==> config.mk <==
export PLATFORM = ihp-sg13g2
export DESIGN_NAME = aes128_add_round_key
export DESIGN_NICKNAME = d
export VERILOG_FILES = /design/src/rtl/aes128_add_round_key.sv
export SDC_FILE = /design/constraint.sdc
export NUM_CORES = 1
export LEC_CHECK = 0
export BUFFER_PORTS_ARGS = -buffer_cell sg13g2_buf_1
export CORE_MARGIN = 25
export CORE_UTILIZATION = 55
export CTS_BUF_LIST = sg13g2_buf_2
export CTS_CLUSTER_SIZE = 8
export DETAILED_ROUTE_END_ITERATION = 7
export GPL_TIMING_DRIVEN = 1
export PLACE_DENSITY = 0.9
export REMOVE_ABC_BUFFERS = 1
export SYNTH_ARGS = -nofsm -noshare
export SYNTH_HDL_FRONTEND = slang
export SYNTH_SLANG_ARGS = --single-unit
==> constraint.sdc <==
create_clock -name clk_i -period 3.4 [get_ports clk_i]
set_input_delay 0.17 -clock clk_i [delete_from_list [all_inputs] [get_ports clk_i]]
set_output_delay 0.17 -clock clk_i [all_outputs]
set_load 0.05 [all_outputs]
==> src/rtl/aes128_add_round_key.sv <==
// rtl/aes128_add_round_key.sv - AddRoundKey stage: byte-wise or bulk state collection XORed with the round key.
// Optional written-byte mask and protocol error flag enabled by defining AES128_ARK_CHECK_EN.
module aes128_add_round_key (
  input  logic         clk_i,
  input  logic         rst_n_i,
  input  logic         start_i,
  input  logic [7:0]   byte_data_i,
  input  logic [3:0]   byte_addr_i,
  input  logic         byte_valid_i,
  input  logic         byte_done_i,
  input  logic         bulk_load_i,
  input  logic [127:0] bulk_data_i,
  input  logic [127:0] key_i,
  output logic [127:0] state_o,
  output logic         busy_o,
  output logic         done_o,
  output logic         err_o
);

  typedef enum logic [1:0] {
    ST_IDLE    = 2'd0,
    ST_COLLECT = 2'd1,
    ST_DONE    = 2'd2
  } fsm_e;

  fsm_e         fsm_q, fsm_d;
  logic [127:0] state_q, state_d;
  logic [6:0]   byte_lsb;
  logic         byte_we;
  logic         bulk_we;
  logic         round_clear;

  always_ff @(posedge clk_i or negedge rst_n_i) begin
    if (!rst_n_i) begin
      fsm_q <= ST_IDLE;
    end else begin
      fsm_q <= fsm_d;
    end
  end

  always_comb begin
    fsm_d = fsm_q;
    case (fsm_q)
      ST_IDLE: begin
        if (start_i) begin
          fsm_d = ST_COLLECT;
        end else if (bulk_load_i) begin
          fsm_d = ST_DONE;
        end
      end
      ST_COLLECT: begin
        // A restart takes priority over a simultaneous done.
        if (!start_i && byte_done_i) begin
          fsm_d = ST_DONE;
        end
      end
      ST_DONE: fsm_d = ST_IDLE;
      default: fsm_d = ST_IDLE;
    endcase
  end

  always_comb begin
    busy_o = 1'b0;
    done_o = 1'b0;
    case (fsm_q)
      ST_COLLECT: busy_o = 1'b1;
      ST_DONE: begin
        busy_o = 1'b1;
        done_o = 1'b1;
      end
      default: begin
        busy_o = 1'b0;
        done_o = 1'b0;
      end
    endcase
  end

  always_comb begin
    byte_lsb    = {byte_addr_i, 3'b000};
    round_clear = start_i && ((fsm_q == ST_IDLE) || (fsm_q == ST_COLLECT));
    byte_we     = (fsm_q == ST_COLLECT) && byte_valid_i && !start_i;
    bulk_we     = (fsm_q == ST_IDLE) && bulk_load_i && !start_i;
    state_d     = state_q;
    if (bulk_we) begin
      state_d = bulk_data_i ^ key_i;
    end else if (byte_we) begin
      state_d[byte_lsb +: 8] = byte_data_i ^ key_i[byte_lsb +: 8];
    end
  end

  always_ff @(posedge clk_i or negedge rst_n_i) begin
    if (!rst_n_i) begin
      state_q <= '0;
    end else begin
      state_q <= state_d;
    end
  end

  assign state_o = state_q;

`ifdef AES128_ARK_CHECK_EN
  logic [15:0] mask_q, mask_d;
  logic [15:0] mask_wr;
  logic [15:0] addr_onehot;
  logic        err_q, err_d;

  always_comb begin
    addr_onehot = 16'h0001 << byte_addr_i;
    mask_wr     = byte_we ? (mask_q | addr_onehot) : mask_q;
    mask_d      = mask_q;
    err_d       = err_q;
    if (round_clear) begin
      mask_d = '0;
      err_d  = 1'b0;
    end else if (fsm_q == ST_COLLECT) begin
      mask_d = mask_wr;
      if (byte_we && ((mask_q & addr_onehot) != 16'h0000)) begin
        err_d = 1'b1;
      end
      // The completeness test includes a byte written in the same cycle as done.
      if (byte_done_i && (mask_wr != 16'hFFFF)) begin
        err_d = 1'b1;
      end
    end
  end

  always_ff @(posedge clk_i or negedge rst_n_i) begin
    if (!rst_n_i) begin
      mask_q <= '0;
      err_q  <= 1'b0;
    end else begin
      mask_q <= mask_d;
      err_q  <= err_d;
    end
  end

  assign err_o = err_q;
`else
  logic unused_check;
  assign unused_check = round_clear;
  assign err_o        = 1'b0;
`endif

endmodule

==> results of run 1 <==
-- per-layer routing --
| layer | global-route usage [%] | vias to the layer above | share of wire [%] |
|---|---|---|---|
| Metal1 | - | 4397 | - |
| Metal4 | 1.67 | 24 | 13 |
| Metal5 | 0 | - | 0.16 |
| Metal2 | 39.5 | 4948 | 48 |
| Metal3 | 22.5 | 943 | 39 |
-- power breakdown --
part           total, uW  switching [uW]  internal (uW)
Combinational       2020            1420            605
Clock                711             426            285
Sequential          2820             176           2650
Total               5560            2020           3540
-- worst max-delay path by stage --
stage	from	endpoint	slack [ps]
final	byte_addr_i[1]	state_o[1]$_DFFE_PN0P_	1480
after global routing	byte_addr_i[1]	state_o[1]$_DFFE_PN0P_	1470
after CTS	fsm_q[0]$_DFFE_PN0P_	state_o[76]$_DFFE_PN0P_	1640
after detailed placement	byte_addr_i[1]	state_o[14]$_DFFE_PN0P_	1180
after global placement	byte_addr_i[1]	state_o[88]$_DFFE_PN0P_	1280
after floorplan	fsm_q[0]$_DFFE_PN0P_	state_o[104]$_DFFE_PN0P_	-960
-- Yosys cell counts, drive strengths merged (5+ instances only) --
cell type | count | area share (%)
inv | 13 | 0.47
a221oi | 11 | 1.1
a22oi | 117 | 8.5
buf | 49 | 4.1
xnor2 | 20 | 1.9
nand2 | 157 | 7.7
nor4 | 16 | 1.9
o21ai | 50 | 3.0
mux2 | 54 | 6.6
nor2b | 5 | 0.30
nand2b | 10 | 0.68
nor2 | 23 | 1.3
xor2 | 128 | 12
dfrbpq | 130 | 43
mux4 | 22 | 5.6
nor3 | 10 | 0.70
-- per-stage QoR --
step	hold WS, ps	cells	power [uW]	instance area, um^2	TNS [ps]
3_5_place_dp	286	1259	4650	17800	0
5_1_grt	-5.53	1483	5720	21100	0
6_report	31.1	1483	5560	21100	0
3_3_place_gp	262	1259	4600	17800	0
2_1_floorplan	248	780	4030	14300	-106630
4_1_cts	0.0539	1404	5370	19800	0
-- cell families (layout without fill, tap and decap cells) --
kind of cell,after synthesis,in the layout,synth area share [%]
flops,130,130,42.7
other cells,1,1,0.0486
simple gates,230,230,13.3
buf+inv,62,716,4.59
compound gates,182,182,12.9
xor+xnor,148,148,14.4
mux,76,76,12.2
-- state kept, by name (all words and copies together), names as in the netlist --
| register | count |
|---|---|
| state_o | 128 |
| fsm_q | 2 |
-- cell type report --
| cell class | instances | area (um^2) | area share [%] |
|---|---|---|---|
| Timing Repair Buffer | 652 | 6300 | 29.9 |
| Tie cell | 1 | 7.26 | 0.0344 |
| Clock buffer | 49 | 445 | 2.11 |
| Sequential cell | 130 | 6370 | 30.2 |
| Inverter | 13 | 70.8 | 0.336 |
| Clock inverter | 2 | 10.9 | 0.0517 |
| Multi-Input combinational cell | 636 | 7870 | 37.3 |
-- worst max-delay path: cells and delay by family --
| kind | cells | cell delay (ps) |
|---|---|---|
| buffers and inverters | 4 | 1000 |
| and+or+nand+nor | 2 | 230 |
| muxes | 2 | 470 |
| xor gates and xnor gates | 1 | 350 |
==> impl_results.md, run 1 <==
- Run status: complete, but fails checks
- Failing checks: fanout limit
- Metal2 WL: 29,500 um
- DRC viols: 0
- Reg-to-reg endpoint: state_o[74]$_DFFE_PN0P_
- YS warnings: 1
- Worst Hold Launch: bulk_data_i[102]
- Wire length on Metal3: 23,800 um
- FF-to-FF Start: fsm_q[0]$_DFFE_PN0P_
- Worst Reg-to-Reg Cells: 7
- Post-layout min period: 1920 ps
- Clock Root Buffer: buf_2
- Number of buffers created by CTS: 49
- H-tree Lvls: 5
- Top FF cell, synth: dfrbpq_1
- Chip width: 215 um
- Critical path class: input pin to register
- N_diodes: 0
- HP Class: input pin to register
- Post-Syn Instances: 829
- Fin. Hold Viols: 0
- Commonest non-fill, non-tap cell in the layout: buf_1
- Relative max-transition margin: 77.9%
- Tapcells: 0
- Critical Path RT: 3710 ps
- Most used cell, CP: buf_1
- Final Max Slew Viols: 0
- Most frequent cells in the layout: buf_1 (478), dlygate4sd3_1 (173), nand2_1 (156)
- Max Root-Sink Buffers: 3
- FF+latch count, synth: 130
- Post-CTS setup buffers: 0
- Maximum number of pins on one net before global-route repair: 17
- Mapped Area: 14,900 um^2
- # fillers: 971
- CP Capture Type: register
- Slowest CP cell: xor2_1
- Clock latency on the worst-skew pair: 460 ps
- Post-CTS Resized: 0
- Initial Util: 56.0%
- Post-route clock period utilization: 56.3%
- CTS hold repair buffers: 94
- RSZ-0062 raised after global routing: no
- Synth cell types: 31
- WHS Path Cells: 4
- Pins over their fanout limit: 1
- CP peak stage delay: 350 ps
- Syn Area/Cell: 18.0 um^2
- Port Buffers: 403
- Final Core Density: 79.0%
- Worst VDD drop: 0.00483 V
- Sequential cell area fraction in the yosys report: 42.7%
- TritonCTS clock tree: built
- Via count: 10,300
- Final Skew: 19.7 ps
- Post-place setup slack: 1180 ps
- CP Cell Sequence: buf_1, buf_1, buf_1, buf_1, mux2_1, mux4_1, xor2_1, nand2_1, nand2_1
- Total grt overflow: 0
- Routed length per instance: 41.5 um
- Final setup fails: 0
- Iter 0 DRT Violations: 1,117
- Tot GR Track Use: 15.4%
- Max-cap violations: 0
- Max Clk Rate: 522 MHz
- Worst Setup Start Kind: input pin
- Drt via density: 6.95
- # clock sinks: 130
- Final ANT Viol Nets: 0
- Data arrival, critical path: 2230 ps
- DIE HEIGHT: 215 um
- Vias in the first global route: 9,136
- Reg2reg setup slack: 1520 ps
- Clock transition at the registers of the reported paths: 60 ps
- Leakage: 0.540 uW
- HPWL Detailed: 42,700 um
- Worst-Margin Slew: 553 ps
- First-pass GRT wire length: 76,500 um
- Final wirelength: 61,600 um
- Fin worst setup slack: 1480 ps
- Nets: 1,757
- Antenna violations before repair: 0
- GPL Wtd Cong: 0.632
- Initial DRT Pass Iterations: 5
- Area grow syn2layout: 41.1%
- PD cells: 264 nW/um^2
- Share of post-route cells with drive strength above 1: 4.92%
- Core footprint: 26,700 um^2
- Worst Hold End: state_o[102]$_DFFE_PN0P_
- Die Area: 46,100 um^2
- Metal4 wire len: 8170 um
- CP Max Fanout: 8
- IO Pins: 405
- Floorplan row count: 43
(Power assumes the default switching activity.)
==> inputs of run 2 (changes only) <==
--- a/config.mk
+++ b/config.mk
@@ -5,14 +5,15 @@
 export SDC_FILE = /design/constraint.sdc
 export NUM_CORES = 1
 export LEC_CHECK = 0
+export ABC_AREA = 1
 export BUFFER_PORTS_ARGS = -buffer_cell sg13g2_buf_1
 export CORE_MARGIN = 25
-export CORE_UTILIZATION = 55
+export CORE_UTILIZATION = 48
 export CTS_BUF_LIST = sg13g2_buf_2
 export CTS_CLUSTER_SIZE = 8
 export DETAILED_ROUTE_END_ITERATION = 7
 export GPL_TIMING_DRIVEN = 1
-export PLACE_DENSITY = 0.9
+export PLACE_DENSITY = 0.8
 export REMOVE_ABC_BUFFERS = 1
 export SYNTH_ARGS = -nofsm -noshare
 export SYNTH_HDL_FRONTEND = slang
==> constraint.sdc (replaced) <==
create_clock -name clk_i -period 1.65 [get_ports clk_i]
set_input_delay 0.0825 -clock clk_i [delete_from_list [all_inputs] [get_ports clk_i]]
set_output_delay 0.0825 -clock clk_i [all_outputs]
set_load 0.05 [all_outputs]
==> impl_results.md, run 2 <==
- Clock network power share: 9.3% (-3.5 points)
- Grt peak-use layer: Metal2
- Register share of total power: 44.8% (-6.0 points)
- Synth area leader: dfrbpq_1
- Initial DRT Pass Iterations: 5 (unchanged)
- Grt Metal3 use: 24.9% (+2.5 points)
- GPL Wtd Cong: 0.614 (-2.9%)
- Overall Power: 15,600 uW (+180%)
- Failing checks: fanout limit
- Top post-synthesis cells by area: dfrbpq_1 (36%), nor2_1 (15%), a21oi_1 (12%)
- Top FF cell, synth: dfrbpq_1
- Metal4 track utilization from global routing: 5.11% (+3.4 points)
- Core footprint: 36,300 um^2 (+36%)
- Critical path class: register to register
- Post-route clock period utilization: 95.5%
- Final Skew: 28.2 ps (+8.55 ps)
- Most instantiated cells after synthesis: nor2_1 (375), nand2_1 (264), a21oi_1 (245)
- Tot GR Track Use: 17.2% (+1.8 points)
- IO Pins: 405 (unchanged)
- YS warnings: 1 (unchanged)
- Run status: complete, but fails checks
- Area grow syn2layout: 48.9%
- Top cell type's share of synthesized area: 35.8% (-6.9 points)
- Sequential cell area fraction in the yosys report: 35.8% (-6.9 points)
- Commonest non-fill, non-tap cell in the layout: buf_1
- Most frequent cell after synthesis: nor2_1
- Drt via density: 6.57 (-5.5%)
- Synth cell types: 25 (-19%)
- Mapped Area: 17,800 um^2 (+19%)
- Worst Setup Start Kind: register
- Fin. Hold Viols: 0 (unchanged)
- H-tree Lvls: 5 (unchanged)
- Metal2 Use GR: 40.8% (+1.4 points)
- DRC viols: 0 (unchanged)
- First-pass GRT wire length: 111,000 um (+45%)
- Routed length per instance: 34.9 um (-16%)
- Final ANT Viol Nets: 0 (unchanged)
- Worst VDD drop: 0.0124 V (+160%)
- Largest register FFs: 128 (unchanged)
- CP Cell Sequence: inv_1, nor2_1, nand3_1, buf_4, buf_1, nor2_2, buf_2, nand2_1, nand2_1, buf_1, nor2_1, a21oi_1
- PD cells: 589 nW/um^2 (+120%)
- Sw frac: 43.1% (+6.7 points)
- Initial Util: 49.1% (-6.9 points)
- Data arrival, critical path: 1880 ps (-350 ps)
- DP Cell Count: 1,958 (+56%)
- TritonCTS clock tree: built
- N_diodes: 0 (unchanged)
- Maximum number of pins on one net before global-route repair: 17 (unchanged)
- NetSw: 6730 uW (+230%)
- Tapcells: 0 (unchanged)
- CP Max Fanout: 8 (unchanged)
- Most frequent cells in the layout: buf_1 (517), nor2_1 (375), dlygate4sd3_1 (285)
- # clock sinks: 130 (unchanged)
- DIE HEIGHT: 243 um (+13%)
- Nets: 2,572 (+46%)
- Port Buffers: 403 (unchanged)
- Final setup fails: 0 (unchanged)
- Iter 0 DRT Violations: 1,561 (+40%)
- Critical Path RT: 1960 ps (-1750 ps)
- Clock Root Buffer: buf_2
- FF+latch count, synth: 130 (unchanged)
- Worst-Margin Slew: 321 ps (-232 ps)
- Clock latency on the worst-skew pair: 450 ps (about the same)
- Pins over their fanout limit: 1 (unchanged)
- Slowest CP cell: buf_1
- Max Clk Rate: 635 MHz
- Max Root-Sink Buffers: 3 (unchanged)
- Number of buffers created by CTS: 49 (unchanged)
- Leakage: 0.826 uW (+53%)
- CP peak stage delay: 200 ps (-150 ps)
- Clock transition at the registers of the reported paths: 70 ps (about the same)
- Combinational power share: 45.9% (+9.5 points)
- Max-cap violations: 0 (unchanged)
- Relative max-transition margin: 87.2% (+9.3 points)
- HP Class: input pin to register
- Total grt overflow: 0 (unchanged)
- Post-layout min period: 1580 ps
- Chip width: 243 um (+13%)
- HPWL Detailed: 57,700 um (+35%)
- Finished Layout Cells: 2,298 (+55%)
- CP Capture Type: register
- Post-Syn Instances: 1,462 (+76%)
- Share of post-route cells with drive strength above 1: 8.18% (+3.3 points)
- Vias in the first global route: 14,000 (+54%)
- Floorplan row count: 50 (+16%)
- Syn Area/Cell: 12.2 um^2 (-32%)
- Antenna violations before repair: 0 (unchanged)
- Die Area: 58,900 um^2 (+28%)
- Final Max Slew Viols: 0 (unchanged)
- Via count: 15,100 (+47%)
- Final wirelength: 80,200 um (+30%)
- Internal: 8900 uW (+150%)
## run 2: repair_timing
action / CTS / global route
endpoints found under the hold margin: 130 / 19
endpoints found under the setup margin: 0 / 110
setup buffers: 0 / 5
gates resized for setup: 0 / 6
hold buffers: 266 / 19
## run 2: area by class of cell
type / instances / area, um^2
fillers: 1637 / 9770
multi-input cells: 1187 / 10000
repair buffers: 869 / 9330
flip-flops and latches: 130 / 6370
tie cells: 1 / 7.26
clock buffers: 49 / 445
clock inverters: 2 / 10.9
inverters: 60 / 367
## run 2: through the flow
stage | area (um^2) | util [%] | hold slack, ps | setup slack, ps | setup TNS (ps)
floorplan | 16700 | - | 180 | -940 | -79350
global placement | 21400 | 58.9 | 278 | -137 | -1710
detailed placement | 21400 | 58.9 | 285 | -195 | -4330
CTS | 26200 | 72.1 | 0.165 | 70.8 | 0
global route | 26500 | 73.1 | 1.94 | -34.4 | -43.5
finish | 26500 | 73.1 | 25.6 | 74.3 | 0
## run 2: cell families (layout without fill, tap and decap cells)
| family | after synthesis | after routing | share of synthesized area, % |
|---|---|---|---|
| compound gates | 301 | 301 | 16.0 |
| xor+xnor | 1 | 1 | 0.0815 |
| buf+inv | 144 | 980 | 8.09 |
| flops | 130 | 130 | 35.8 |
| other cells | 1 | 1 | 0.0408 |
| simple gates | 885 | 885 | 40.0 |
## run 2: path summary, 6_finish.rpt
check / endpoint / slack, ps / startpoint / cells past startpoint
max: state_o[40]$_DFFE_PN0P_ / 70 / fsm_q[0]$_DFFE_PN0P_ / 12
min: state_o[119]$_DFFE_PN0P_ / 30 / key_i[119] / 5
max reg2reg: state_o[40]$_DFFE_PN0P_ / 70 / fsm_q[0]$_DFFE_PN0P_ / 12
min reg2reg: state_o[71]$_DFFE_PN0P_ / 300 / state_o[71]$_DFFE_PN0P_ / 2
max in group asynchronous: state_o[106]$_DFFE_PN0P_ / 680 / rst_n_i / 4
min in group asynchronous: state_o[80]$_DFFE_PN0P_ / 410 / rst_n_i / 2
## run 2: metal layers
metal,wire length [um],vias to the layer above
Metal5,176,-
Metal4,12700,36
Metal3,32900,1427
Metal2,34500,6984
Metal1,-,6661
## run 2: worst max-delay path, delay by kind of cell (launching register included)
family | cells | cell delay (ps)
simple gates | 6 | 520
compound gates | 1 | 120
flops | 1 | 190
buf+inv | 5 | 640
## run 2: power groups by stage
stage / sequential [uW] / combinational [uW] / clock, uW
4_1_cts: 6930 / 6890 / 1380
6_report: 7000 / 7170 / 1460
5_1_grt: 7070 / 7550 / 1560
3_3_place_gp: 6930 / 6370 / 0
3_5_place_dp: 6970 / 6470 / 0
2_1_floorplan: 9410 / 1640 / 0
==> inputs of run 3 (changes only) <==
--- a/config.mk
+++ b/config.mk
@@ -12,8 +12,9 @@
 export CTS_BUF_LIST = sg13g2_buf_2
 export CTS_CLUSTER_SIZE = 8
 export DETAILED_ROUTE_END_ITERATION = 7
+export GPL_ROUTABILITY_DRIVEN = 0
 export GPL_TIMING_DRIVEN = 1
-export PLACE_DENSITY = 0.8
+export PLACE_DENSITY = 0.76
 export REMOVE_ABC_BUFFERS = 1
 export SYNTH_ARGS = -nofsm -noshare
 export SYNTH_HDL_FRONTEND = slang
==> constraint.sdc (replaced) <==
create_clock -name clk_i -period 1.65 [get_ports clk_i]
set_input_delay 0.2475 -clock clk_i [delete_from_list [all_inputs] [get_ports clk_i]]
set_output_delay 0.2475 -clock clk_i [all_outputs]
set_load 0.05 [all_outputs]
==> impl_results.md, run 3 (synthesis results as in run 2) <==
- Run status: complete, but fails checks
- Failing checks: fanout limit
- Post-place setup slack: -96.1 ps (+99.1 ps)
- Worst Setup Start Kind: input pin
- Worst Setup SP: start_i
- Final Core Density: 62.8% (-10 points)
- Clock Root Buffer: buf_2
- Worst Hold Launch: bulk_data_i[7]
- First-pass GRT wire length: 94,100 um (-15%)
- Nets: 2,327 (-9.5%)
- Vias in the first global route: 12,200 (-13%)
- Tapcells: 0 (unchanged)
- Final TNS setup: 0 ps (unchanged)
- Iter 0 DRT Violations: 1,126 (-28%)
- N_diodes: 0 (unchanged)
- Final Max Slew Viols: 0 (unchanged)
- IO Pins: 405 (unchanged)
- CP Capture Type: register
- # clock sinks: 130 (unchanged)
- Clock latency on the worst-skew pair: 450 ps (about the same)
- Initial DRT Pass Iterations: 5 (unchanged)
- Via count: 12,900 (-15%)
- Most frequent cells in the layout: buf_1 (520), nor2_1 (375), nand2_1 (264)
- Final wirelength: 67,100 um (-16%)
- Largest register FFs: 128 (unchanged)
- Max-cap violations: 0 (unchanged)
- H-tree Lvls: 5 (unchanged)
- Drt via density: 6.26 (-4.7%)
- Antenna violations before repair: 0 (unchanged)
- Data arrival, critical path: 1810 ps (-70 ps)
- Design Area, Final: 22,800 um^2 (-14%)
- Max Clk Rate: 664 MHz (+4.6%)
- Clock transition at the registers of the reported paths: 60 ps (about the same)
- Critical path class: input pin to register
- Chip width: 243 um (unchanged)
- Share of post-route cells with drive strength above 1: 10.8% (+2.6 points)
- # fillers: 2,058 (+26%)
- Port Buffers: 403 (unchanged)
- Post-layout min period: 1510 ps (-70.0 ps)
- PD cells: 659 nW/um^2 (+12%)
- Worst VDD drop: 0.0191 V (+54%)
- Initial Util: 49.1% (unchanged)
- CP Max Fanout: 8 (unchanged)
- Fin worst setup slack: 144 ps (+70.0 ps)
- Final setup fails: 0 (unchanged)
- Placed Area: 22,300 um^2 (+4.2%)
- Max Root-Sink Buffers: 3 (unchanged)
- DIE HEIGHT: 243 um (unchanged)
- Total grt overflow: 0 (unchanged)
- HP Class: input pin to register
- Floorplan row count: 50 (unchanged)
- Critical Path RT: 1960 ps (about the same)
- Number of buffers created by CTS: 49 (unchanged)
- Die Area: 58,900 um^2 (unchanged)
- Pins over their fanout limit: 1 (unchanged)
- Routed length per instance: 32.7 um (-6.3%)
- Commonest non-fill, non-tap cell in the layout: buf_1
- Area grow syn2layout: 27.9%
- Tot GR Track Use: 14.5% (-2.6 points)
- Worst-Margin Slew: 440 ps (+119 ps)
- Maximum number of pins on one net before global-route repair: 17 (unchanged)
- Fin. Hold Viols: 0 (unchanged)
- Leakage: 0.950 uW (+15%)
- HPWL Detailed: 57,700 um (about the same)
- TritonCTS clock tree: built
- Post-route clock period utilization: 91.3% (-4.2 points)
- Final Skew: 25.7 ps (-2.59 ps)
- FF-to-FF Start: fsm_q[0]$_DFFE_PN0P_
- Relative max-transition margin: 82.4% (-4.8 points)
- Core footprint: 36,300 um^2 (unchanged)
- DRC viols: 0 (unchanged)
- RSZ-0062 raised after global routing: no
- Final ANT Viol Nets: 0 (unchanged)
-- run 3: path summary, 6_finish.rpt --
check,slack [ps],cells after the start,end
worst min register to register,310,2,state_o[71]$_DFFE_PN0P_
worst max register to register,160,11,state_o[19]$_DFFE_PN0P_
worst max-delay path,140,12,state_o[65]$_DFFE_PN0P_
min in group asynchronous,310,1,state_o[43]$_DFFE_PN0P_
worst min-delay path,70,4,state_o[7]$_DFFE_PN0P_
max in group asynchronous,810,4,state_o[5]$_DFFE_PN0P_
-- run 3: what timing repair did --
item                                    4_1_cts  5_1_grt
hold buffers                                  2        1
endpoints found under the setup margin        0       63
gates resized for setup                       0        1
setup buffers                                 0        1
endpoints found under the hold margin         2        1
-- run 3: final cells by class --
type	count	area (um^2)	area share (%)
clock buffers	49	445	1.95
flip-flops and latches	130	6370	28.0
inverters	60	367	1.61
multi-input cells	1187	10000	43.9
clock inverters	2	10.9	0.0478
tie cells	1	7.26	0.0319
repair buffers	624	5590	24.5
-- run 3: power breakdown --
group	total [uW]	switching, uW	internal [uW]
Clock	1430	844	587
Combinational	6640	4940	1700
Sequential	6930	542	6390
Total	15000	6330	8670
-- run 3: through the flow --
stage	instances	total power (uW)	hold WS [ps]
floorplan	1378	11100	322
global placement	1995	13500	285
detailed placement	1998	13600	288
CTS	2051	15000	31.0
global route	2053	15700	23.3
finish	2053	15000	70.0
-- run 3: routing by layer --
metal	track usage (%)	wire length (um)	vias to the layer above
Metal2	34.8	31100	6011
Metal5	0	38	-
Metal3	23.9	30900	676
Metal4	0.608	5070	6
Metal1	-	-	6169
-- run 3: critical path: stages --
cell           delay (ps)
dlygate4sd3_1         360
buf_1                  80
inv_1                  60
nand3_1               170
nor2b_2               160
inv_2                 100
buf_8                 110
buf_4                 100
buf_1                 140
nor2_1                 80
a21oi_1                90
a22oi_1                90
